The PDK used here is ASAP7 with modified .lib files: the timing, capacitance and power values were changed, while the .lef, .gds and wire RC files are unchanged. All results below are for the modified .lib, and differ from what the original PDK gives.

==> src/rtl/sqxor_issue_arbiter.sv <==
`default_nettype none
// ============================================================================
// Module      : sqxor_issue_arbiter
// Description : Round-robin issue arbiter for a shared, fixed-latency
//               square/fold/XOR datapath, with ID-tagged responses and a
//               RUN/DRAIN/HALTED quiesce state machine.
//               Optional macro SQXOR_ARB_PRIORITY_EN makes requester 0 urgent.
// Revision    : 1.0 - initial release
// ============================================================================
module sqxor_issue_arbiter #(
    parameter int NUM_REQ    = 4,
    parameter int BITWIDTH   = 16,
    parameter int DP_LATENCY = 4
) (
    input  logic                            clk,
    input  logic                            rst_n,
    input  logic [NUM_REQ-1:0]              req_valid,
    input  logic [NUM_REQ*BITWIDTH-1:0]     req_a,
    input  logic [NUM_REQ*BITWIDTH-1:0]     req_b,
    output logic [NUM_REQ-1:0]              req_ready,
    output logic [BITWIDTH-1:0]             dp_a,
    output logic [BITWIDTH-1:0]             dp_b,
    input  logic [BITWIDTH-1:0]             dp_result,
    output logic                            resp_valid,
    output logic [$clog2(NUM_REQ)-1:0]      resp_id,
    output logic [BITWIDTH-1:0]             resp_data,
    input  logic                            drain_req,
    output logic                            halted,
    output logic                            busy
);

    localparam int ID_W  = $clog2(NUM_REQ);
    localparam int CNT_W = $clog2(DP_LATENCY + 1);

    localparam logic [1:0] S_RUN    = 2'd0;
    localparam logic [1:0] S_DRAIN  = 2'd1;
    localparam logic [1:0] S_HALTED = 2'd2;

    logic [1:0]            r_state;
    logic [1:0]            w_state_nxt;
    logic [ID_W-1:0]       r_ptr;
    logic [ID_W-1:0]       w_ptr_nxt;
    logic                  w_ptr_upd;
    logic [CNT_W-1:0]      r_inflight;
    logic [DP_LATENCY-1:0] r_tag_v;
    logic [ID_W-1:0]       r_tag_id [DP_LATENCY];

    logic                  w_grant_en;
    logic                  w_found;
    logic                  w_xfer;
    logic [ID_W-1:0]       w_gnt_id;
    logic [NUM_REQ-1:0]    w_rr_valid;
    logic [ID_W:0]         w_idx;

    // Gating with rst_n keeps req_ready and dp_a/dp_b at zero while in reset.
    assign w_grant_en = rst_n && (r_state == S_RUN) && !drain_req;

`ifdef SQXOR_ARB_PRIORITY_EN
    assign w_rr_valid = {req_valid[NUM_REQ-1:1], 1'b0};
`else
    assign w_rr_valid = req_valid;
`endif

    always_comb begin
        w_found  = 1'b0;
        w_gnt_id = '0;
        w_idx    = '0;
        for (int k = 0; k < NUM_REQ; k++) begin
            w_idx = {1'b0, r_ptr} + (ID_W+1)'(k);
            if (w_idx >= (ID_W+1)'(NUM_REQ)) begin
                w_idx = w_idx - (ID_W+1)'(NUM_REQ);
            end
            if (!w_found && w_rr_valid[w_idx[ID_W-1:0]]) begin
                w_found  = 1'b1;
                w_gnt_id = w_idx[ID_W-1:0];
            end
        end
`ifdef SQXOR_ARB_PRIORITY_EN
        if (req_valid[0]) begin
            w_found  = 1'b1;
            w_gnt_id = '0;
        end
`endif
        if (!w_grant_en) begin
            w_found  = 1'b0;
            w_gnt_id = '0;
        end
    end

    assign w_xfer = w_found;

    always_comb begin
        req_ready = '0;
        if (w_found) begin
            req_ready[w_gnt_id] = 1'b1;
        end
    end

    // Operands are zeroed when idle so the datapath only toggles on real work.
    assign dp_a = w_found ? req_a[int'(w_gnt_id)*BITWIDTH +: BITWIDTH] : '0;
    assign dp_b = w_found ? req_b[int'(w_gnt_id)*BITWIDTH +: BITWIDTH] : '0;

    assign w_ptr_nxt = (w_gnt_id == ID_W'(NUM_REQ - 1)) ? '0 : w_gnt_id + ID_W'(1);

`ifdef SQXOR_ARB_PRIORITY_EN
    assign w_ptr_upd = w_xfer && (w_gnt_id != '0);
`else
    assign w_ptr_upd = w_xfer;
`endif

    always_ff @(posedge clk or negedge rst_n) begin
        if (!rst_n) begin
            r_ptr <= '0;
        end else if (w_ptr_upd) begin
            r_ptr <= w_ptr_nxt;
        end
    end

    always_comb begin
        w_state_nxt = r_state;
        case (r_state)
            S_RUN: begin
                if (drain_req) w_state_nxt = S_DRAIN;
            end
            S_DRAIN: begin
                if (!drain_req)              w_state_nxt = S_RUN;
                else if (r_inflight == '0)   w_state_nxt = S_HALTED;
            end
            S_HALTED: begin
                if (!drain_req) w_state_nxt = S_RUN;
            end
            default: w_state_nxt = S_RUN;
        endcase
    end

    always_ff @(posedge clk or negedge rst_n) begin
        if (!rst_n) begin
            r_state <= S_RUN;
        end else begin
            r_state <= w_state_nxt;
        end
    end

    // Tag stage k holds the op issued k+1 cycles ago; the last stage lines up
    // with dp_result.
    always_ff @(posedge clk or negedge rst_n) begin
        if (!rst_n) begin
            r_tag_v <= '0;
            for (int i = 0; i < DP_LATENCY; i++) begin
                r_tag_id[i] <= '0;
            end
        end else begin
            r_tag_v[0]  <= w_xfer;
            r_tag_id[0] <= w_gnt_id;
            for (int i = 1; i < DP_LATENCY; i++) begin
                r_tag_v[i]  <= r_tag_v[i-1];
                r_tag_id[i] <= r_tag_id[i-1];
            end
        end
    end

    always_ff @(posedge clk or negedge rst_n) begin
        if (!rst_n) begin
            r_inflight <= '0;
        end else begin
            case ({w_xfer, r_tag_v[DP_LATENCY-1]})
                2'b10:   r_inflight <= r_inflight + CNT_W'(1);
                2'b01:   r_inflight <= r_inflight - CNT_W'(1);
                default: r_inflight <= r_inflight;
            endcase
        end
    end

    assign resp_valid = r_tag_v[DP_LATENCY-1];
    assign resp_id    = r_tag_id[DP_LATENCY-1];
    assign resp_data  = dp_result;
    assign halted     = (r_state == S_HALTED);
    assign busy       = (r_inflight != '0);

endmodule
`default_nettype wire

==> config.mk <==
export PLATFORM = asap7
export DESIGN_NAME = sqxor_issue_arbiter
export DESIGN_NICKNAME = d
export VERILOG_FILES = /design/src/rtl/sqxor_issue_arbiter.sv
export SDC_FILE = /design/constraint.sdc
export NUM_CORES = 1
export LEC_CHECK = 0
export BC_NLDM_LIB_FILES = /design/modified/asap7sc7p5t_AO_RVT_FF_nldm_211120.lib /design/modified/asap7sc7p5t_INVBUF_RVT_FF_nldm_220122.lib /design/modified/asap7sc7p5t_OA_RVT_FF_nldm_211120.lib /design/modified/asap7sc7p5t_SIMPLE_RVT_FF_nldm_211120.lib /design/modified/asap7sc7p5t_SEQ_RVT_FF_nldm_220123.lib
export BUFFER_PORTS_ARGS = -buffer_cell BUFx2_ASAP7_75t_R
export CORE_MARGIN = 1.5
export CORE_UTILIZATION = 45
export CORNER = BC
export CTS_CLUSTER_DIAMETER = 25
export DETAILED_ROUTE_END_ITERATION = 8
export PLACE_DENSITY = 0.92
export SLEW_MARGIN = 20
export SYNTH_ARGS = -nofsm -noshare
export SYNTH_HDL_FRONTEND = slang
export SYNTH_SLANG_ARGS = --single-unit
==> constraint.sdc <==
# times in ps, capacitances in fF
create_clock -name clk -period 530 [get_ports clk]
set_input_delay 0 -clock clk [delete_from_list [all_inputs] [get_ports clk]]
set_output_delay 0 -clock clk [all_outputs]
set_load 3 [all_outputs]
==> asap7_excerpts/config.mk <==
# From asap7/config.mk (excerpt)
# The design's config.mk overrides what is set with ?=.
export DONT_USE_CELLS          = *x1p*_ASAP7* *xp*_ASAP7*
export DONT_USE_CELLS          += SDF* ICG*
export IO_PLACER_H             ?= M4
export IO_PLACER_V             ?= M5
export PLACE_DENSITY ?= 0.60
export MIN_ROUTING_LAYER       ?= M2
export MIN_CLK_ROUTING_LAYER   ?= M4
export MAX_ROUTING_LAYER       ?= M7
==> asap7_excerpts/tech.lef <==
# From asap7/lef/asap7_tech_1x_201209.lef (excerpt)
LAYER M1
  TYPE ROUTING ;
  DIRECTION VERTICAL ;
  PITCH 0.036 ;
  WIDTH 0.018 ;
END M1
LAYER M2
  TYPE ROUTING ;
  DIRECTION HORIZONTAL ;
  WIDTH 0.018 ;
  PITCH 0.045 0.036 ;
END M2
LAYER M3
  TYPE ROUTING ;
  DIRECTION VERTICAL ;
  PITCH 0.036 ;
  WIDTH 0.018 ;
END M3
LAYER M4
  TYPE ROUTING ;
  DIRECTION HORIZONTAL ;
  PITCH 0.048 ;
  WIDTH 0.024 ;
END M4
LAYER M5
  TYPE ROUTING ;
  DIRECTION VERTICAL ;
  PITCH 0.048 ;
  WIDTH 0.024 ;
END M5
LAYER M6
  TYPE ROUTING ;
  DIRECTION HORIZONTAL ;
  PITCH 0.064 ;
  WIDTH 0.032 ;
END M6
LAYER M7
  TYPE ROUTING ;
  DIRECTION VERTICAL ;
  PITCH 0.064 ;
  WIDTH 0.032 ;
  TYPE ROUTING ;
  DIRECTION VERTICAL ;
END M7
# From asap7/lef/asap7sc7p5t_28_R_1x_220121a.lef (excerpt)
SITE asap7sc7p5t
  CLASS CORE ;
  SIZE 0.054 BY 0.270 ;
END asap7sc7p5t
==> asap7_excerpts/setRC.tcl <==
# From asap7/setRC.tcl (excerpt)
# kohm/um and fF/um, for estimates until the routed wires are extracted.
set_layer_rc -layer M2 -resistance 4.62311E-02 -capacitance 1.84542E-01
set_layer_rc -layer M3 -resistance 3.63251E-02 -capacitance 1.53955E-01
set_layer_rc -layer M4 -resistance 2.03083E-02 -capacitance 1.89434E-01
set_layer_rc -layer M5 -resistance 1.93005E-02 -capacitance 1.71593E-01
set_layer_rc -layer M6 -resistance 1.18619E-02 -capacitance 1.76146E-01
set_layer_rc -layer M7 -resistance 1.25311E-02 -capacitance 1.47030E-01
set_wire_rc -signal -resistance 3.23151E-02 -capacitance 1.73323E-01
set_wire_rc -clock -resistance 5.13971E-02 -capacitance 1.44549E-01
==> asap7_excerpts/modified/cells.lib <==
/* modified .lib: these are not the original PDK's values */
/* Excerpt of the modified library that the flow read. It holds, for a selection of cell families,
   the type with the most total area after synthesis of run 1. Some cells of the worst setup path
   after layout of run 1 are included. Some of that path's arcs have their delay table, with only
   the index points near the path's slews and loads. Where several tables fit an arc's edges, the
   slowest sets its delay; tables that set no delay on this path are left out. Further tables are
   examples, with their first few index points only. Units and nominal conditions, the same in each
   file, are given once. Other cells, attributes and tables are omitted. */
/* /design/modified/asap7sc7p5t_AO_RVT_FF_nldm_211120.lib (modified) */
library (asap7sc7p5t_AO_RVT_FF_nldm_211120) {
  delay_model : table_lookup;
  capacitive_load_unit (1,ff);
  leakage_power_unit : "1pW";
  time_unit : "1ps";
  voltage_unit : "1V";
  input_threshold_pct_fall : 50;
  input_threshold_pct_rise : 50;
  nom_voltage : 0.77;
  output_threshold_pct_fall : 50;
  output_threshold_pct_rise : 50;
  slew_lower_threshold_pct_fall : 10;
  slew_lower_threshold_pct_rise : 10;
  slew_upper_threshold_pct_fall : 90;
  slew_upper_threshold_pct_rise : 90;
  lu_table_template (delay_template_7x7_x1) {
    variable_1 : input_net_transition;
    variable_2 : total_output_net_capacitance;
  }
  power_lut_template (power_template_7x7_x1) {
    variable_1 : input_transition_time;
    variable_2 : total_output_net_capacitance;
  }
  cell (AO21x1_ASAP7_75t_R) {
    area : 0.08748;
    leakage_power () {
      value : 49.2091;
    }
    pin (Y) {
      direction : output;
      function : "(A1 * A2) + (B)";
      internal_power () {
        related_pin : "B";
        when : "(!A1 * !A2)";
        rise_power (power_template_7x7_x1) {
          index_1 ("5, 10, 20");
          index_2 ("0.72, 1.44, 2.88");
          values ( \
            "0.186844, 0.195635, 0.203257", \
            "0.177873, 0.185106, 0.192996", \
            "0.17262, 0.179177, 0.187509" \
          );
        }
      }
    }
    pin (A1) {
      direction : input;
      capacitance : 0.589008;
      rise_capacitance : 0.589008;
      fall_capacitance : 0.581017;
    }
    pin (A2) {
      direction : input;
      capacitance : 0.602464;
      rise_capacitance : 0.602464;
      fall_capacitance : 0.602301;
    }
    pin (B) {
      direction : input;
      capacitance : 0.60274;
      rise_capacitance : 0.595477;
      fall_capacitance : 0.60274;
    }
  }
  cell (AO32x1_ASAP7_75t_R) {
    area : 0.11664;
    pin (Y) {
      direction : output;
      function : "(A1 * A2 * A3) + (B1 * B2)";
      timing () {
        related_pin : "A3";
        timing_sense : positive_unate;
        timing_type : combinational;
        when : "(A1 * A2 * !B1 * !B2)";
        cell_rise (delay_template_7x7_x1) {
          index_1 ("5, 10");
          index_2 ("0.72, 1.44");
          values ( \
            "15.5715, 17.8698", \
            "16.232, 18.5337" \
          );
        }
      }
    }
    pin (A1) {
      direction : input;
      capacitance : 0.528136;
      rise_capacitance : 0.523481;
      fall_capacitance : 0.528136;
    }
    pin (A2) {
      direction : input;
      capacitance : 0.44625;
      rise_capacitance : 0.44625;
      fall_capacitance : 0.443069;
    }
    pin (A3) {
      direction : input;
      capacitance : 0.491576;
      rise_capacitance : 0.491576;
      fall_capacitance : 0.48814;
    }
    pin (B1) {
      direction : input;
      capacitance : 0.461614;
      rise_capacitance : 0.460901;
      fall_capacitance : 0.461614;
    }
    pin (B2) {
      direction : input;
      capacitance : 0.420935;
      rise_capacitance : 0.420935;
      fall_capacitance : 0.416057;
    }
  }
}
/* /design/modified/asap7sc7p5t_INVBUF_RVT_FF_nldm_220122.lib (modified) */
library (asap7sc7p5t_INVBUF_RVT_FF_nldm_211120) {
  lu_table_template (delay_template_7x7_x1) {
    variable_1 : input_net_transition;
    variable_2 : total_output_net_capacitance;
  }
  cell (BUFx2_ASAP7_75t_R) {
    area : 0.0729;
    leakage_power () {
      value : 53.0569;
    }
    pin (Y) {
      direction : output;
      function : "A";
      timing () {
        related_pin : "A";
        timing_sense : positive_unate;
        timing_type : combinational;
        cell_rise (delay_template_7x7_x1) {
          index_1 ("5, 10, 20");
          index_2 ("1.44, 2.88, 5.76");
          values ( \
            "11.678, 13.7827, 17.5147", \
            "13.0813, 15.1805, 18.9148", \
            "15.568, 17.6542, 21.379" \
          );
        }
      }
    }
    pin (A) {
      direction : input;
      capacitance : 0.444322;
      rise_capacitance : 0.444322;
      fall_capacitance : 0.444064;
    }
  }
  cell (INVx1_ASAP7_75t_R) {
    area : 0.04374;
    leakage_power () {
      value : 20.5482;
    }
    pin (Y) {
      direction : output;
      function : "!A";
      timing () {
        related_pin : "A";
        timing_sense : negative_unate;
        timing_type : combinational;
        cell_rise (delay_template_7x7_x1) {
          index_1 ("5, 10");
          index_2 ("0.72, 1.44");
          values ( \
            "5.40546, 7.46082", \
            "6.94372, 9.21103" \
          );
        }
      }
    }
    pin (A) {
      direction : input;
      capacitance : 0.629019;
      rise_capacitance : 0.628984;
      fall_capacitance : 0.629019;
    }
  }
}
/* /design/modified/asap7sc7p5t_OA_RVT_FF_nldm_211120.lib (modified) */
library (asap7sc7p5t_OA_RVT_FF_nldm_211120) {
  lu_table_template (delay_template_7x7_x1) {
    variable_1 : input_net_transition;
    variable_2 : total_output_net_capacitance;
  }
  cell (OA211x2_ASAP7_75t_R) {
    area : 0.11664;
    pin (Y) {
      direction : output;
      function : "(A1 * B * C) + (A2 * B * C)";
      timing () {
        related_pin : "C";
        timing_sense : positive_unate;
        timing_type : combinational;
        when : "(A1 * A2 * B)";
        cell_fall (delay_template_7x7_x1) {
          index_1 ("20, 40, 80");
          index_2 ("1.44, 2.88");
          values ( \
            "32.9098, 35.9201", \
            "40.2174, 43.2297", \
            "52.6381, 55.8432" \
          );
        }
      }
    }
    pin (A1) {
      direction : input;
      capacitance : 0.503284;
      rise_capacitance : 0.499074;
      fall_capacitance : 0.503284;
    }
    pin (A2) {
      direction : input;
      capacitance : 0.53049;
      rise_capacitance : 0.530162;
      fall_capacitance : 0.53049;
    }
    pin (B) {
      direction : input;
      capacitance : 0.406426;
      rise_capacitance : 0.406426;
      fall_capacitance : 0.400171;
    }
    pin (C) {
      direction : input;
      capacitance : 0.415953;
      rise_capacitance : 0.415953;
      fall_capacitance : 0.408402;
    }
  }
  cell (OA21x2_ASAP7_75t_R) {
    area : 0.10206;
    leakage_power () {
      value : 101.818;
    }
    pin (Y) {
      direction : output;
      function : "(A1 * B) + (A2 * B)";
    }
    pin (A1) {
      direction : input;
      capacitance : 0.575072;
      rise_capacitance : 0.567412;
      fall_capacitance : 0.575072;
    }
    pin (A2) {
      direction : input;
      capacitance : 0.603096;
      rise_capacitance : 0.603096;
      fall_capacitance : 0.603032;
    }
    pin (B) {
      direction : input;
      capacitance : 0.591779;
      rise_capacitance : 0.591779;
      fall_capacitance : 0.585204;
    }
  }
}
/* /design/modified/asap7sc7p5t_SIMPLE_RVT_FF_nldm_211120.lib (modified) */
library (asap7sc7p5t_SIMPLE_RVT_FF_nldm_250407) {
  lu_table_template (delay_template_7x7) {
    variable_1 : input_net_transition;
    variable_2 : total_output_net_capacitance;
  }
  power_lut_template (power_template_7x7) {
    variable_1 : input_transition_time;
    variable_2 : total_output_net_capacitance;
  }
  cell (AND3x1_ASAP7_75t_R) {
    area : 0.08748;
    cell_leakage_power : 32.2411;
    leakage_power () {
      value : 32.2411;
    }
    pin (Y) {
      direction : output;
      function : "(A * B * C)";
      internal_power () {
        related_pin : "C";
        rise_power (power_template_7x7) {
          index_1 ("5, 10, 20");
          index_2 ("0.72, 1.44");
          values ( \
            "0.325912, 0.334763", \
            "0.316302, 0.325058", \
            "0.307386, 0.313114" \
          );
        }
      }
    }
    pin (A) {
      direction : input;
      capacitance : 0.56839;
      rise_capacitance : 0.567607;
      fall_capacitance : 0.56839;
    }
    pin (B) {
      direction : input;
      capacitance : 0.532829;
      rise_capacitance : 0.532829;
      fall_capacitance : 0.52311;
    }
    pin (C) {
      direction : input;
      capacitance : 0.561513;
      rise_capacitance : 0.561513;
      fall_capacitance : 0.551126;
    }
  }
  cell (AND4x1_ASAP7_75t_R) {
    area : 0.10206;
    pin (Y) {
      direction : output;
      function : "(A * B * C * D)";
      timing () {
        related_pin : "A";
        timing_sense : positive_unate;
        timing_type : combinational;
        cell_fall (delay_template_7x7) {
          index_1 ("20, 40");
          index_2 ("0.72, 1.44, 2.88");
          values ( \
            "21.4593, 24.4031, 29.6604", \
            "26.3154, 29.3573, 34.7335" \
          );
        }
      }
    }
    pin (A) {
      direction : input;
      capacitance : 0.572103;
      rise_capacitance : 0.571058;
      fall_capacitance : 0.572103;
    }
    pin (B) {
      direction : input;
      capacitance : 0.534057;
      rise_capacitance : 0.534057;
      fall_capacitance : 0.524885;
    }
    pin (C) {
      direction : input;
      capacitance : 0.532537;
      rise_capacitance : 0.532537;
      fall_capacitance : 0.52255;
    }
    pin (D) {
      direction : input;
      capacitance : 0.548149;
      rise_capacitance : 0.548149;
      fall_capacitance : 0.537528;
    }
  }
  cell (NAND2x1_ASAP7_75t_R) {
    area : 0.08748;
    pin (Y) {
      direction : output;
      function : "(!A) + (!B)";
      timing () {
        related_pin : "A";
        timing_sense : negative_unate;
        timing_type : combinational;
        cell_rise (delay_template_7x7) {
          index_1 ("80, 160");
          index_2 ("11.52, 23.04, 46.08");
          values ( \
            "58.3891, 86.7479, 143.088", \
            "78.921, 112.708, 169.613" \
          );
        }
      }
    }
    pin (A) {
      direction : input;
      capacitance : 1.21925;
      rise_capacitance : 1.21925;
      fall_capacitance : 1.1812;
    }
    pin (B) {
      direction : input;
      capacitance : 1.22102;
      rise_capacitance : 1.2192;
      fall_capacitance : 1.22102;
    }
  }
  cell (NAND3x1_ASAP7_75t_R) {
    area : 0.16038;
    cell_leakage_power : 48.0317;
    leakage_power () {
      value : 48.0317;
    }
    pin (Y) {
      direction : output;
      function : "(!A) + (!B) + (!C)";
    }
    pin (A) {
      direction : input;
      capacitance : 1.60537;
      rise_capacitance : 1.60039;
      fall_capacitance : 1.60537;
    }
    pin (B) {
      direction : input;
      capacitance : 1.56161;
      rise_capacitance : 1.56161;
      fall_capacitance : 1.5109;
    }
    pin (C) {
      direction : input;
      capacitance : 1.50675;
      rise_capacitance : 1.50675;
      fall_capacitance : 1.45059;
    }
  }
  cell (NOR2x1_ASAP7_75t_R) {
    area : 0.08748;
    cell_leakage_power : 23.8539;
    leakage_power () {
      value : 23.8539;
    }
    pin (Y) {
      direction : output;
      function : "(!A * !B)";
      timing () {
        related_pin : "A";
        timing_sense : negative_unate;
        timing_type : combinational;
        cell_rise (delay_template_7x7) {
          index_1 ("5, 10, 20");
          index_2 ("0.72, 1.44, 2.88");
          values ( \
            "6.86443, 8.7756, 12.5136", \
            "8.09743, 10.0696, 13.8263", \
            "9.68593, 12.0373, 16.2116" \
          );
        }
      }
    }
    pin (A) {
      direction : input;
      capacitance : 1.11123;
      rise_capacitance : 1.07381;
      fall_capacitance : 1.11123;
    }
    pin (B) {
      direction : input;
      capacitance : 1.12627;
      rise_capacitance : 1.12627;
      fall_capacitance : 1.12427;
    }
  }
  cell (OR2x2_ASAP7_75t_R) {
    area : 0.08748;
    cell_leakage_power : 85.4392;
    leakage_power () {
      value : 85.4392;
    }
    pin (Y) {
      direction : output;
      function : "(A) + (B)";
      timing () {
        related_pin : "A";
        timing_sense : positive_unate;
        timing_type : combinational;
        cell_rise (delay_template_7x7) {
          index_1 ("5, 10");
          index_2 ("1.44, 2.88, 5.76");
          values ( \
            "15.1407, 17.6373, 22.0386", \
            "16.7951, 19.2852, 23.6946" \
          );
        }
      }
    }
    pin (A) {
      direction : input;
      capacitance : 0.620049;
      rise_capacitance : 0.606432;
      fall_capacitance : 0.620049;
    }
    pin (B) {
      direction : input;
      capacitance : 0.617805;
      rise_capacitance : 0.617805;
      fall_capacitance : 0.617189;
    }
  }
  cell (TIEHIx1_ASAP7_75t_R) {
    area : 0.04374;
    cell_leakage_power : 0.804307;
    leakage_power () {
      value : 0.804307;
    }
    pin (H) {
      direction : output;
      function : "1";
    }
  }
  cell (XNOR2x2_ASAP7_75t_R) {
    area : 0.16038;
    cell_leakage_power : 81.8135;
    leakage_power () {
      value : 81.8135;
    }
    pin (Y) {
      direction : output;
      function : "(A * B) + (!A * !B)";
      timing () {
        related_pin : "A";
        timing_sense : non_unate;
        timing_type : combinational;
        cell_rise (delay_template_7x7) {
          index_1 ("5, 10");
          index_2 ("1.44, 2.88, 5.76");
          values ( \
            "22.6015, 25.0729, 29.5101", \
            "23.8609, 26.3382, 30.7709" \
          );
        }
      }
    }
    pin (A) {
      direction : input;
      capacitance : 0.941549;
      rise_capacitance : 0.935972;
      fall_capacitance : 0.941549;
    }
    pin (B) {
      direction : input;
      capacitance : 0.882476;
      rise_capacitance : 0.882476;
      fall_capacitance : 0.798849;
    }
  }
}
/* /design/modified/asap7sc7p5t_SEQ_RVT_FF_nldm_220123.lib (modified) */
library (asap7sc7p5t_SEQ_RVT_FF_nldm_220123) {
  lu_table_template (delay_template_7x7) {
    variable_1 : input_net_transition;
    variable_2 : total_output_net_capacitance;
  }
  power_lut_template (passive_power_template_7x1) {
    variable_1 : input_transition_time;
  }
  cell (DFFASRHQNx1_ASAP7_75t_R) {
    area : 0.37908;
    leakage_power () {
      value : 110.589;
    }
    pin (QN) {
      direction : output;
      function : "IQN";
      timing () {
        related_pin : "CLK";
        timing_sense : non_unate;
        timing_type : rising_edge;
        cell_fall (delay_template_7x7) {
          index_1 ("20, 40, 80");
          index_2 ("2.88, 5.76");
          values ( \
            "63.8739, 75.9125", \
            "69.0459, 81.0943", \
            "75.9356, 87.9785" \
          );
        }
      }
    }
    pin (CLK) {
      direction : input;
      capacitance : 0.402522;
      rise_capacitance : 0.402522;
      fall_capacitance : 0.402366;
      internal_power () {
        when : "(!D * !RESETN * !SETN * !QN)";
        rise_power (passive_power_template_7x1) {
          index_1 ("5, 10");
          values ( \
            "0.3345, 0.32966" \
          );
        }
      }
    }
    pin (D) {
      direction : input;
      capacitance : 0.498743;
      rise_capacitance : 0.498743;
      fall_capacitance : 0.496409;
    }
    pin (RESETN) {
      direction : input;
      capacitance : 0.642327;
      rise_capacitance : 0.642327;
      fall_capacitance : 0.640242;
    }
    pin (SETN) {
      direction : input;
      capacitance : 0.931568;
      rise_capacitance : 0.929688;
      fall_capacitance : 0.931568;
    }
    ff (IQN,IQNN) {
      clear : "!SETN";
      clocked_on : "CLK";
      next_state : "!D";
      preset : "!RESETN";
    }
  }
}
(results with the modified .lib)
Cells and area after synthesis of run 1, for the excerpt's cell types --
Cells by type:
- DFFASRHQNx1 | count 19, area 7.203 um^2
- AND3x1 | count 67, area 5.861 um^2
- AO21x1 | count 67, area 5.861 um^2
- BUFx2 | count 42, area 3.062 um^2
- AO32x1 | count 24, area 2.799 um^2
- INVx1 | count 21, area 0.919 um^2
- XNOR2x2 | count 4, area 0.642 um^2
- OA21x2 | count 4, area 0.408 um^2
- OA211x2 | count 3, area 0.350 um^2
- NOR2x1 | count 3, area 0.262 um^2
- OR2x2 | count 2, area 0.175 um^2
- NAND3x1 | count 1, area 0.160 um^2
- AND4x1 | count 1, area 0.102 um^2
- NAND2x1 | count 1, area 0.087 um^2
- TIEHIx1 | count 1, area 0.044 um^2
- other types (15) | count 32, area 4.039 um^2
- total | count 292, area 31.974 um^2

Worst setup path after layout of run 1, arc by arc --
With extracted wires. A load is pins plus wire; the timer also models wire resistance, so a delay can differ from the table's value at that load.
Launch: path kind register to output, clock arrival at the launching flip-flop 29.5 ps
Arc by arc:
- DFFASRHQNx1 | timing arc CLK->QN, edge in and out rise->fall, input wire delay 0.0 ps, slew at the input 20.2 ps, fanout 4, output load 3.60 fF, cell delay 66.8 ps, arrival at the output 96.4 ps
- AND4x1 | timing arc A->Y, edge in and out fall->fall, input wire delay 0.1 ps, slew at the input 39.0 ps, fanout 1, output load 0.67 fF, cell delay 25.9 ps, arrival at the output 122.4 ps
- BUFx3 | timing arc A->Y, edge in and out fall->fall, input wire delay 0.1 ps, slew at the input 9.9 ps, fanout 35, output load 26.52 fF, cell delay 24.4 ps, arrival at the output 146.9 ps
- OA211x2 | timing arc C->Y, edge in and out fall->fall, input wire delay 3.7 ps, slew at the input 50.2 ps, fanout 1, output load 0.61 fF, cell delay 41.6 ps, arrival at the output 192.2 ps
- BUFx3 | timing arc A->Y, edge in and out fall->fall, input wire delay 0.0 ps, slew at the input 10.0 ps, fanout 66, output load 43.07 fF, cell delay 28.0 ps, arrival at the output 220.2 ps
- NAND2x1 | timing arc A->Y, edge in and out fall->rise, input wire delay 13.1 ps, slew at the input 87.5 ps, fanout 32, output load 24.32 fF, cell delay 91.0 ps, arrival at the output 324.2 ps
- BUFx6f | timing arc A->Y, edge in and out rise->rise, input wire delay 2.6 ps, slew at the input 151.3 ps, fanout 38, output load 27.99 fF, cell delay 35.1 ps, arrival at the output 362.0 ps
- AO21x1 | timing arc A2->Y, edge in and out rise->rise, input wire delay 5.7 ps, slew at the input 37.2 ps, fanout 1, output load 0.74 fF, cell delay 16.6 ps, arrival at the output 384.3 ps
- AO32x1 | timing arc A3->Y, edge in and out rise->rise, input wire delay 0.1 ps, slew at the input 7.6 ps, fanout 1, output load 0.57 fF, cell delay 15.4 ps, arrival at the output 399.8 ps
- BUFx2 | timing arc A->Y, edge in and out rise->rise, input wire delay 0.0 ps, slew at the input 10.4 ps, fanout 1, output load 3.41 fF, cell delay 15.8 ps, arrival at the output 415.6 ps
End of the path: arrival time 416.1 ps, data required time 530.0 ps, path slack 113.9 ps

(results with the modified .lib)
==> metrics.md, run 1 <==
| Metric | Value |
|---|---|
| Fmax | ~2400 MHz |
| R2R Path Start | r_state[0]$_DFFE_PN0P_ |
| Largest net degree at the start of global routing | between 60 and 70 |
| Worst R2R End | r_ptr[1]$_DFFE_PN0P_ |
| H-tree lvl count | 1 |
| Share of cells above drive strength 1 | approximately 49% |
| P per Cell Area | roughly 6400 nW/um^2 |
| Setup TNS | 0 ps |
| Synth Warn # | 1 |
| RSZ-0062 raised after global routing | no |
| Part of the Yosys area used for sequential elements | ~23% |
| Status | completed |
| CP Class | reg -> out |
| Worst-case clock skew | 2.52 ps |
| Postcts setup bufs | 0 |
| CP Capture Type | output pin |
| Layout Nets | between 600 and 700 |
| Mapped Area | about 32 um^2 |
| Final Hold Vio Count | 0 |
| DRT Pass-1 Iters | 4 |
| Routability cong. | roughly 0.61 |
| Top cell by count, worst path | BUFx3 |
| R2R cell count | 7 |
| Worst skew pair latency | 30 ps |
| Worst hold endpoint | resp_data[4] |
| Via density | approximately 7 |
| Global-route wire length before repair | between 1500 and 2000 um |
| Synthesis-to-finish area growth | 38.8% |
| Die Ht | roughly 11 um |
| Register bit total from synthesis | 19 |
| CTS Buf Count | 3 |
| Routed wire length | around 1100 um |
| Arrival time at the worst endpoint | 416 ps |
| Final setup viols | 0 |
| Cell Chain, Critical Path | AND4x1 -> BUFx3 -> OA211x2 -> BUFx3 -> NAND2x1 -> BUFx6f -> AO21x1 -> AO32x1 -> BUFx2 |
| Mapped Cells | roughly 290 |
| WP buf/inv | 4 |
| Clock sinks | 19 |
| I/O pin count | between 200 and 250 |
| CP Max Fanout | 66 |
| Minimum clock period | between 400 and 500 ps |
| Clock-pin slew on the worst setup and hold paths | just over 20 ps |
| Initial Util | 47.2% |
| Clock buffer depth | 2 |
| Commonest non-fill, non-tap cell in the layout | BUFx2 |
| Critical Path Source Type | flop |
| Hold-fix buffers at CTS | 7 |
| Worst VDD drop | 1.65 mV |
| GR Overflow Total | 0 |
| Leakage | around 14 nW |
| Slew @ Worst Pin | about 150 ps |
| Vias in the first global route | 3519 |
| Chip width | 11.4 um |
| Vias after detailed routing | 3668 |
| Netlist cell types | 30 |
| Number of cells on the critical path | 9 |
| CTS resizes | 0 |
| 1st-iter DRT viols | ~110 |
| Tcrit/Tclk final | 78.5% |
| Crit path max-delay family | simple AND/OR/NAND/NOR gates |
| Post-route antenna net violation count | 0 |
| Hold path depth | 0 |
| R2R Setup Slk | 163 ps |
| DR DRC count | 0 |
| WL/cell | ~2.2 um |
| Syn Area/Cell | between 0.1 and 0.15 um^2 |
| MaxCap Viol Count | 0 |
| Critical path data required time | approximately 530 ps |
| TritonCTS clock tree | done |
| HP Start | dp_result[4] |
| HP Class | in -> out |
| Max transition margin | a little over half |
| Core Footprint | roughly 68 um^2 |
| Most frequent cells in the layout | BUFx2, AO21x1, AND3x1, AO32x1, INVx1 |
| FP Rows | 30 |
| Critical-path top delay cell | NAND2x1 |
| Post-DP HPWL | about 900 um |
| Antenna cell count | 0 |
| Port Buffers | 175 |
| Die Area | approximately 130 um^2 |
| Total track usage | approximately a tenth |
| Fin util | 65.4% |
| Clock Tree Root | BUFx2 |
| Max incr delay on CP | between 90 and 100 ps |
| Slew Limit Fails | 0 |
[cell usage after synthesis]
master | instances | area share [%]
AO32x1 | 24 | 8.8
BUFx4f | 1 | 0.36
NAND3x1 | 1 | 0.50
NAND2x1 | 1 | 0.27
OR2x2 | 2 | 0.55
AO22x1 | 1 | 0.41
AND3x1 | 67 | 18
DFFASRHQNx1 | 19 | 23
AND4x1 | 1 | 0.32
BUFx6f | 5 | 2.3
NOR3x1 | 1 | 0.50
BUFx2 | 42 | 9.6
OA211x2 | 3 | 1.1
AND2x2 | 3 | 0.82
INVx1 | 21 | 2.9
AO221x1 | 1 | 0.46
OA22x2 | 1 | 0.46
OA31x2 | 1 | 0.68
OA21x2 | 4 | 1.3
TIEHIx1 | 1 | 0.14
NAND2x2 | 1 | 0.46
INVx2 | 1 | 0.18
AO32x2 | 9 | 3.7
OR3x1 | 1 | 0.27
NOR2x1 | 3 | 0.82
XNOR2x2 | 4 | 2.0
OR4x1 | 1 | 0.32
AND2x4 | 2 | 0.91
BUFx3 | 3 | 0.82
AO21x1 | 67 | 18
[power by group]
part	switching [W]	internal, W
clock	0.0000147	0.00000725
combinational	0.0000928	0.000101
sequential	0.0000117	0.0000571
total	0.000119	0.000165
[stage by stage]
stage          instances  area (um^2)  setup WS [ps]  total power, W  hold slack, ps
2_1_floorplan        310         32.8            301        0.000234           -21.1
3_3_place_gp         498         43.5            159        0.000259           -1.77
3_5_place_dp         498         43.5            154        0.000261           -1.29
4_1_cts              509         44.3            117        0.000283          0.0617
5_1_grt              510         44.4            100        0.000295          0.0677
6_report             510         44.4            114        0.000284          0.0606
[state kept, by name (all words and copies together) (netlist names)]
register,flops
resp_id,2
r_ptr,2
r_tag_id,6
r_state,2
r_tag_v,4
r_inflight,3
[per-layer routing]
metal / global-route usage [%] / routed length (um)
M7: 0 / 0
M6: 0.189 / 1
M5: 6.41 / 126
M4: 8.37 / 232
M3: 17.0 / 452
M2: 17.3 / 299
[worst max-delay path by stage]
stage / start / to / slack, ps
after floorplan: r_state[0]$_DFFE_PN0P_ / r_ptr[1]$_DFFE_PN0P_ / 301
after global placement: r_state[0]$_DFFE_PN0P_ / dp_a[2] / 159
after detailed placement: r_state[0]$_DFFE_PN0P_ / dp_a[2] / 154
after CTS: r_state[0]$_DFFE_PN0P_ / dp_a[2] / 117
after global routing: r_state[0]$_DFFE_PN0P_ / dp_a[4] / 100
final: r_state[0]$_DFFE_PN0P_ / dp_b[5] / 114
[logic make-up after synthesis]
| family | Yosys count | synth area share, % |
|---|---|---|
| flip-flops | 19 | 22.5 |
| AO/OA/AOI/OAI | 111 | 35.2 |
| other | 1 | 0.137 |
| XOR/XNOR | 4 | 2.01 |
| AND/OR/NAND/NOR | 84 | 24.1 |
| buffers and inverters | 73 | 16.1 |
[final cells by class]
| class | count | area (um^2) |
|---|---|---|
| Fill cell | 364 | 23.4 |
| Multi-Input combinational cell | 199 | 19.6 |
| Sequential cell | 19 | 7.20 |
| Timing Repair Buffer | 187 | 13.7 |
| Tap cell | 60 | 1.75 |
| Inverter | 22 | 0.977 |
| Clock buffer | 3 | 0.219 |
| Tie cell | 19 | 0.831 |
| Clock inverter | 1 | 0.0583 |
Note: power is estimated with default switching activity, not from simulation.
==> inputs of run 2 (changes only) <==
CORE_UTILIZATION = 38   (was 45)
PLACE_DENSITY = 0.83   (was 0.92)
clock period = 370 ps   (was 530 ps; I/O delays follow)
(results with the modified .lib)
==> run 2 against run 1 <==
Compared with the run above:
- setup slack got worse by 59 ps
- clock power rose to 2.8 times the previous value
- sequential share of layout area fell by 0.21 points
- final cell count rose by 1.2%
- clock-buffer cell count rose by 1
- power rose by 54%
- combinational power rose by 43%
==> metrics.md, run 2 (synthesized netlist as in run 1, its figures left out) <==
| Metric | Value |
|---|---|
| Final setup viols | 0 (unchanged) |
| Arrival time at the worst endpoint | 315 ps (was 416 ps) |
| CTS resizes | 0 (unchanged) |
| I/O pin count | 208 (unchanged) |
| Largest net degree at the start of global routing | 66 (was 67) |
| CTS Buf Count | 3 (unchanged) |
| Slew Limit Fails | 0 (unchanged) |
| Status | completed (unchanged) |
| WL/cell | 2.24 um (was 2.18 um) |
| MaxCap Viol Count | 0 (unchanged) |
| CP Capture Type | output pin (unchanged) |
| Slew @ Worst Pin | 122 ps (was 152 ps) |
| CP Class | reg -> out (unchanged) |
| Setup ws final | 54.6 ps (was 114 ps) |
| Leakage | 14.8 nW (was 14.5 nW) |
| HP Class | in -> out (unchanged) |
| Post-DP HPWL | 922 um (was 881 um) |
| Routed wire length | 1160 um (was 1110 um) |
| Vias in the first global route | 3459 (was 3519) |
| GR Overflow Total | 0 (unchanged) |
| Global-route wire length before repair | 1730 um (was 1710 um) |
| Final Hold Vio Count | 0 (unchanged) |
| Total power | 0.000438 W (was 0.000284 W) |
| Antenna cell count | 0 (unchanged) |
| Biggest regs | r_tag_id x6, r_tag_v x4, r_inflight x3 (unchanged) |
| H-tree lvl count | 1 (unchanged) |
| Via density | 6.89 (was 7.19) |
| Clock sinks | 19 (unchanged) |
| Critical path data required time | 370 ps (was 530 ps) |
| Placed cells | 505 (was 498) |
| Biggest register | r_tag_id (unchanged) |
| FP Rows | 33 (was 30) |
| Postcts setup bufs | 0 (unchanged) |
| Max incr delay on CP | 63 ps (was 91 ps) |
| Chip width | 12.2 um (was 11.4 um) |
| Max transition margin | 61.7% (was 52.7%) |
| Clock Tree Root | BUFx2 (unchanged) |
| Vias after detailed routing | 3557 (was 3668) |
| Share of cells above drive strength 1 | 49.3% (unchanged) |
| R2R Setup Slk | 124 ps (was 163 ps) |
| Routability cong. | 0.587 (was 0.613) |
| Layout Nets | 602 (unchanged) |
| Most frequent cells in the layout | BUFx2, AO21x1, AND3x1, AO32x1, INVx1 (unchanged) |
| Largest register FFs | 6 (unchanged) |
| Worst-case clock skew | 2.14 ps (was 2.52 ps) |
| Post-route antenna net violation count | 0 (unchanged) |
| Fin util | 55.3% (was 65.4%) |
| Critical-path top delay cell | DFFASRHQNx1 (was NAND2x1) |
| TritonCTS clock tree | done (unchanged) |
| Worst skew pair latency | 29 ps (was 30 ps) |
| DRT Pass-1 Iters | 4 (unchanged) |
| 1st-iter DRT viols | 82 (was 107) |
| R2R Path Start | r_ptr[0]$_DFFE_PN0P_ (was r_state[0]$_DFFE_PN0P_) |
| Core Footprint | 81.3 um^2 (was 67.8 um^2) |
| Die Area | 148 um^2 (was 131 um^2) |
| P per Cell Area | 9750 nW/um^2 (was 6410 nW/um^2) |
| Port Buffers | 175 (unchanged) |
| Initial Util | 39.3% (was 47.2%) |
| Critical Path Source Type | flop (unchanged) |
| Minimum clock period | around 320 ps |
| Tcrit/Tclk final | around 85% |
| Final Instance Count excl. Fillers | 516 (was 510) |
| Pre-CTS WS | 105 ps (was 154 ps) |
| Total track usage | 8.92% (was 9.82%) |
| Fmax | about 3200 MHz |
| DR DRC count | 0 (unchanged) |
| Clock buffer depth | 2 (unchanged) |
| Setup TNS | 0 ps (unchanged) |
| Commonest non-fill, non-tap cell in the layout | BUFx2 (unchanged) |
| RSZ-0062 raised after global routing | no (unchanged) |
| CP Max Fanout | 65 (was 66) |
| Fill count | 461 (was 364) |
| HP Start | dp_result[13] (was dp_result[4]) |
| Clock-pin slew on the worst setup and hold paths | 19 ps (was 20 ps) |
| Synthesis-to-finish area growth | 40.5% (was 38.8%) |
| Worst VDD drop | 3.80 mV (was 1.65 mV) |
| Die Ht | 12.2 um (was 11.4 um) |
| Crit path launch | r_ptr[1]$_DFFE_PN0P_ (was r_state[0]$_DFFE_PN0P_) |
| Cell Chain, Critical Path | INVx1 -> AND2x2 -> AO221x1 -> BUFx3 -> AND3x1 -> AO21x1 -> AO32x2 -> BUFx2 (was AND4x1 -> BUFx3 -> OA211x2 -> BUFx3 -> NAND2x1 -> BUFx6f -> AO21x1 -> AO32x1 -> BUFx2) |
## run 2: cell type report
cell class              count  area [um^2]  share of cell area (%)
flip-flops and latches     19         7.20                    16.0
clock buffers               4        0.656                    1.46
multi-input cells         199         19.6                    43.6
tie cells                  19        0.831                    1.85
well taps                  66         1.92                    4.28
repair buffers            187         13.8                    30.6
inverters                  22        0.977                    2.17
## run 2: through the flow
stage,cell area [um^2],hold slack [ps]
3_3_place_gp,43.8,-1.40
6_report,44.9,0.0617
3_5_place_dp,43.8,-0.722
5_1_grt,44.9,0.0669
2_1_floorplan,32.8,-21.1
4_1_cts,44.9,0.0617
## run 2: path summary, 6_finish.rpt
kind	end	cells past startpoint
max	dp_b[13]	8
min reg2reg	r_tag_v[3]$_DFF_PN0_	1
min	resp_data[13]	0
max reg2reg	r_ptr[1]$_DFFE_PN0P_	6
min in group asynchronous	resp_id[1]$_DFF_PN0_	5
max in group asynchronous	r_ptr[1]$_DFFE_PN0P_	5
## run 2: repair_timing
action                     CTS  global route
hold endpoints to repair    21             0
setup endpoints to repair    0             0
hold buffers                 7             0
## run 2: worst max-delay path: cells and delay by family, from the launching register on
family | cells | cell delay, ps
AO/OA/AOI/OAI | 3 | 60
buffers and inverters | 3 | 65
flip-flops | 1 | 63
AND/OR/NAND/NOR | 2 | 71
## run 2: layer usage
layer / routed length (um) / global-route usage [%] / vias to the layer above
M6: 3 / 0.335 / 0
M5: 110 / 4.52 / 16
M3: 480 / 16.0 / 337
M7: 0 / 0 / -
M2: 332 / 15.6 / 1750
M1: - / - / 1357
M4: 231 / 8.19 / 97
## run 2: power breakdown
part | internal [W] | switching, W
clock | 0.0000402 | 0.0000218
combinational | 0.000143 | 0.000134
sequential | 0.0000817 | 0.0000169
==> inputs of run 3 (changes only) <==
CELL_PAD_IN_SITES_DETAIL_PLACEMENT = 1   (was unset)
CELL_PAD_IN_SITES_GLOBAL_PLACEMENT = 2   (was unset)
CORE_UTILIZATION = 19   (was 38)
HOLD_SLACK_MARGIN = 10.0   (was unset)
PLACE_DENSITY = 0.81   (was 0.83)
(results with the modified .lib)
==> run 3 against run 2 <==
Compared with the run above:
- core utilization down 26 points
- clock skew fell by 0.40 ps
- critical path type unchanged
- setup slack worse by 10 ps
- hold slack better by 13 ps
- critical endpoint is now dp_b[12]
==> metrics.md, run 3 (synthesized netlist as in run 1, its figures left out) <==
| Metric | Value |
|---|---|
| Initial Util | 19.4% (was 39.3%) |
| Clock buffer depth | 2 (unchanged) |
| Register Area | 7.20 um^2 (unchanged) |
| Crit path max-delay family | simple AND/OR/NAND/NOR gates (unchanged) |
| Chip width | 16.0 um (was 12.2 um) |
| FP Rows | 47 (was 33) |
| Final Hold Vio Count | 0 (unchanged) |
| Biggest regs | r_tag_id x6, r_tag_v x4, r_inflight x3 (unchanged) |
| I/O pin count | 208 (unchanged) |
| Layout Nets | 627 (was 602) |
| Fill count | 1010 (was 461) |
| Design Area, Final | 47.8 um^2 (was 44.9 um^2) |
| Setup TNS | 0 ps (unchanged) |
| Hold WS | 13.0 ps (was 0.0617 ps) |
| Core Footprint | 164 um^2 (was 81.3 um^2) |
| GR Overflow Total | 0 (unchanged) |
| Worst-case clock skew | 1.74 ps (was 2.14 ps) |
| Total track usage | 6.19% (was 8.92%) |
| Max transition margin | 56.7% (was 61.7%) |
| Largest net degree at the start of global routing | 66 (unchanged) |
| Critical path data required time | 370 ps (about the same) |
| 1st-iter DRT viols | 128 (was 82) |
| Most frequent cells in the layout | BUFx2, AO21x1, AND3x1, AO32x1, INVx1 (unchanged) |
| Clock Tree Root | BUFx4 (was BUFx2) |
| DRT Pass-1 Iters | 3 (was 4) |
| Clock-pin slew on the worst setup and hold paths | 14 ps (was 19 ps) |
| Power Internal | 0.000278 W (was 0.000265 W) |
| Cell Chain, Critical Path | INVx1 -> AND2x2 -> AO221x1 -> BUFx3 -> AND3x1 -> AO21x1 -> AO32x2 -> BUFx2 (unchanged) |
| Combinational Power Share | 63.1% (was 63.3%) |
| DR WL M3 | 562 um (was 480 um) |
| Tcrit/Tclk final | 88.0% (was 85.3%) |
| R2R Path Start | r_state[0]$_DFFE_PN0P_ (was r_ptr[0]$_DFFE_PN0P_) |
| Worst VDD drop | 2.46 mV (was 3.80 mV) |
| Vias after detailed routing | 3732 (was 3557) |
| P per Cell Area | 9600 nW/um^2 (was 9750 nW/um^2) |
| CTS Buf Count | 3 (unchanged) |
| Total power | 0.000459 W (was 0.000438 W) |
| WL/cell | 2.43 um (was 2.24 um) |
| Critical Path Source Type | flop (unchanged) |
| Worst skew pair latency | 34 ps (was 29 ps) |
| MaxCap Viol Count | 0 (unchanged) |
| Post-DP Area | 45.1 um^2 (was 43.8 um^2) |
| Commonest non-fill, non-tap cell in the layout | BUFx2 (unchanged) |
| Leakage | 15.8 nW (was 14.8 nW) |
| DRT M2 WL | 427 um (was 332 um) |
| Synthesis-to-finish area growth | 49.5% (was 40.5%) |
| Clock share of power | 15.3% (was 14.2%) |
| Slew @ Worst Pin | 139 ps (was 122 ps) |
| Share of cells above drive strength 1 | 52.0% (was 49.3%) |
| HP Class | in -> out (unchanged) |
| H-tree lvl count | 1 (unchanged) |
| Status | completed (unchanged) |
| M4 wire length | 231 um (unchanged) |
| Port Buffers | 175 (unchanged) |
| Arrival time at the worst endpoint | 326 ps (was 315 ps) |
| CTS resizes | 0 (unchanged) |
| CP Capture Type | output pin (unchanged) |
| Routability cong. | 0.552 (was 0.587) |
| CP Class | reg -> out (unchanged) |
| Die Ht | 16.0 um (was 12.2 um) |
| Post-route antenna net violation count | 0 (unchanged) |
| DR DRC count | 0 (unchanged) |
| Minimum clock period | 326 ps (was 315 ps) |
| Via density | 6.56 (was 6.89) |
| Crit path launch | r_ptr[1]$_DFFE_PN0P_ (unchanged) |
| TritonCTS clock tree | done (unchanged) |
| Slew Limit Fails | 0 (unchanged) |
| Post-DP HPWL | 1070 um (was 922 um) |
| Global-route wire length before repair | 2060 um (was 1730 um) |
| CP Max Fanout | 65 (unchanged) |
| RSZ-0062 raised after global routing | no (unchanged) |
| WP buf/inv | 3 (unchanged) |
| Sequential power share | 21.6% (was 22.5%) |
| HP Start | dp_result[15] (was dp_result[13]) |
| Sw Ratio | 39.5% (about the same) |
| Die Area | 255 um^2 (was 148 um^2) |
| Critical-path top delay cell | DFFASRHQNx1 (unchanged) |
| Hold-fix buffers at CTS | 27 (was 7) |
| Vias in the first global route | 3862 (was 3459) |
| Routed wire length | 1390 um (was 1160 um) |
| Biggest register | r_tag_id (unchanged) |
| Max incr delay on CP | 60 ps (was 63 ps) |
| Largest register FFs | 6 (unchanged) |
| Postcts setup bufs | 0 (unchanged) |
| Clock sinks | 19 (unchanged) |
| Antenna cell count | 0 (unchanged) |
| Fin util | 29.1% (was 55.3%) |
| R2R Setup Slk | 116 ps (was 124 ps) |
| NetSw | 0.000181 W (was 0.000173 W) |
| Fmax | 3070 MHz (was 3170 MHz) |
| Multi-input logic area | 19.6 um^2 (unchanged) |
| Final setup viols | 0 (unchanged) |
==> run 3: area by class of cell <==
cell class	count	share of cell area [%]
Clock buffer	4	1.56
Inverter	22	2.04
Timing Repair Buffer	212	32.9
Sequential cell	19	15.1
Tap cell	94	5.74
Tie cell	19	1.74
Multi-Input combinational cell	199	41.0
==> run 3: worst paths after layout <==
check                      cells past startpoint                   endpoint
min reg2reg                                    1      r_tag_id[3]$_DFF_PN0_
min in group asynchronous                      6     r_state[1]$_DFFE_PN0P_
min                                            1              resp_data[15]
max reg2reg                                    5       r_ptr[1]$_DFFE_PN0P_
max                                            8                   dp_b[12]
max in group asynchronous                      6  r_inflight[1]$_DFFE_PN0P_
==> run 3: routing by layer <==
layer | GRT usage, % | up-vias
M1 | - | 1407
M2 | 10.8 | 1868
M3 | 10.8 | 333
M4 | 5.09 | 122
M5 | 4.19 | 2
M6 | 0 | 0
M7 | 0 | -
==> run 3: power by group through the flow <==
stage	Sequential [W]	Clock [W]	Combinational (W)
after floorplan	0.0000949	0	0.000240
after global placement	0.0000997	0	0.000279
after detailed placement	0.000101	0	0.000282
after CTS	0.0000991	0.0000713	0.000292
after global routing	0.000100	0.0000728	0.000304
final	0.0000992	0.0000701	0.000290
==> run 3: per-stage QoR <==
| step | cells | setup slack (ps) |
|---|---|---|
| 2_1_floorplan | 310 | 141 |
| 3_3_place_gp | 538 | 111 |
| 3_5_place_dp | 538 | 105 |
| 4_1_cts | 569 | 65.6 |
| 5_1_grt | 569 | 41.7 |
| 6_report | 569 | 44.4 |
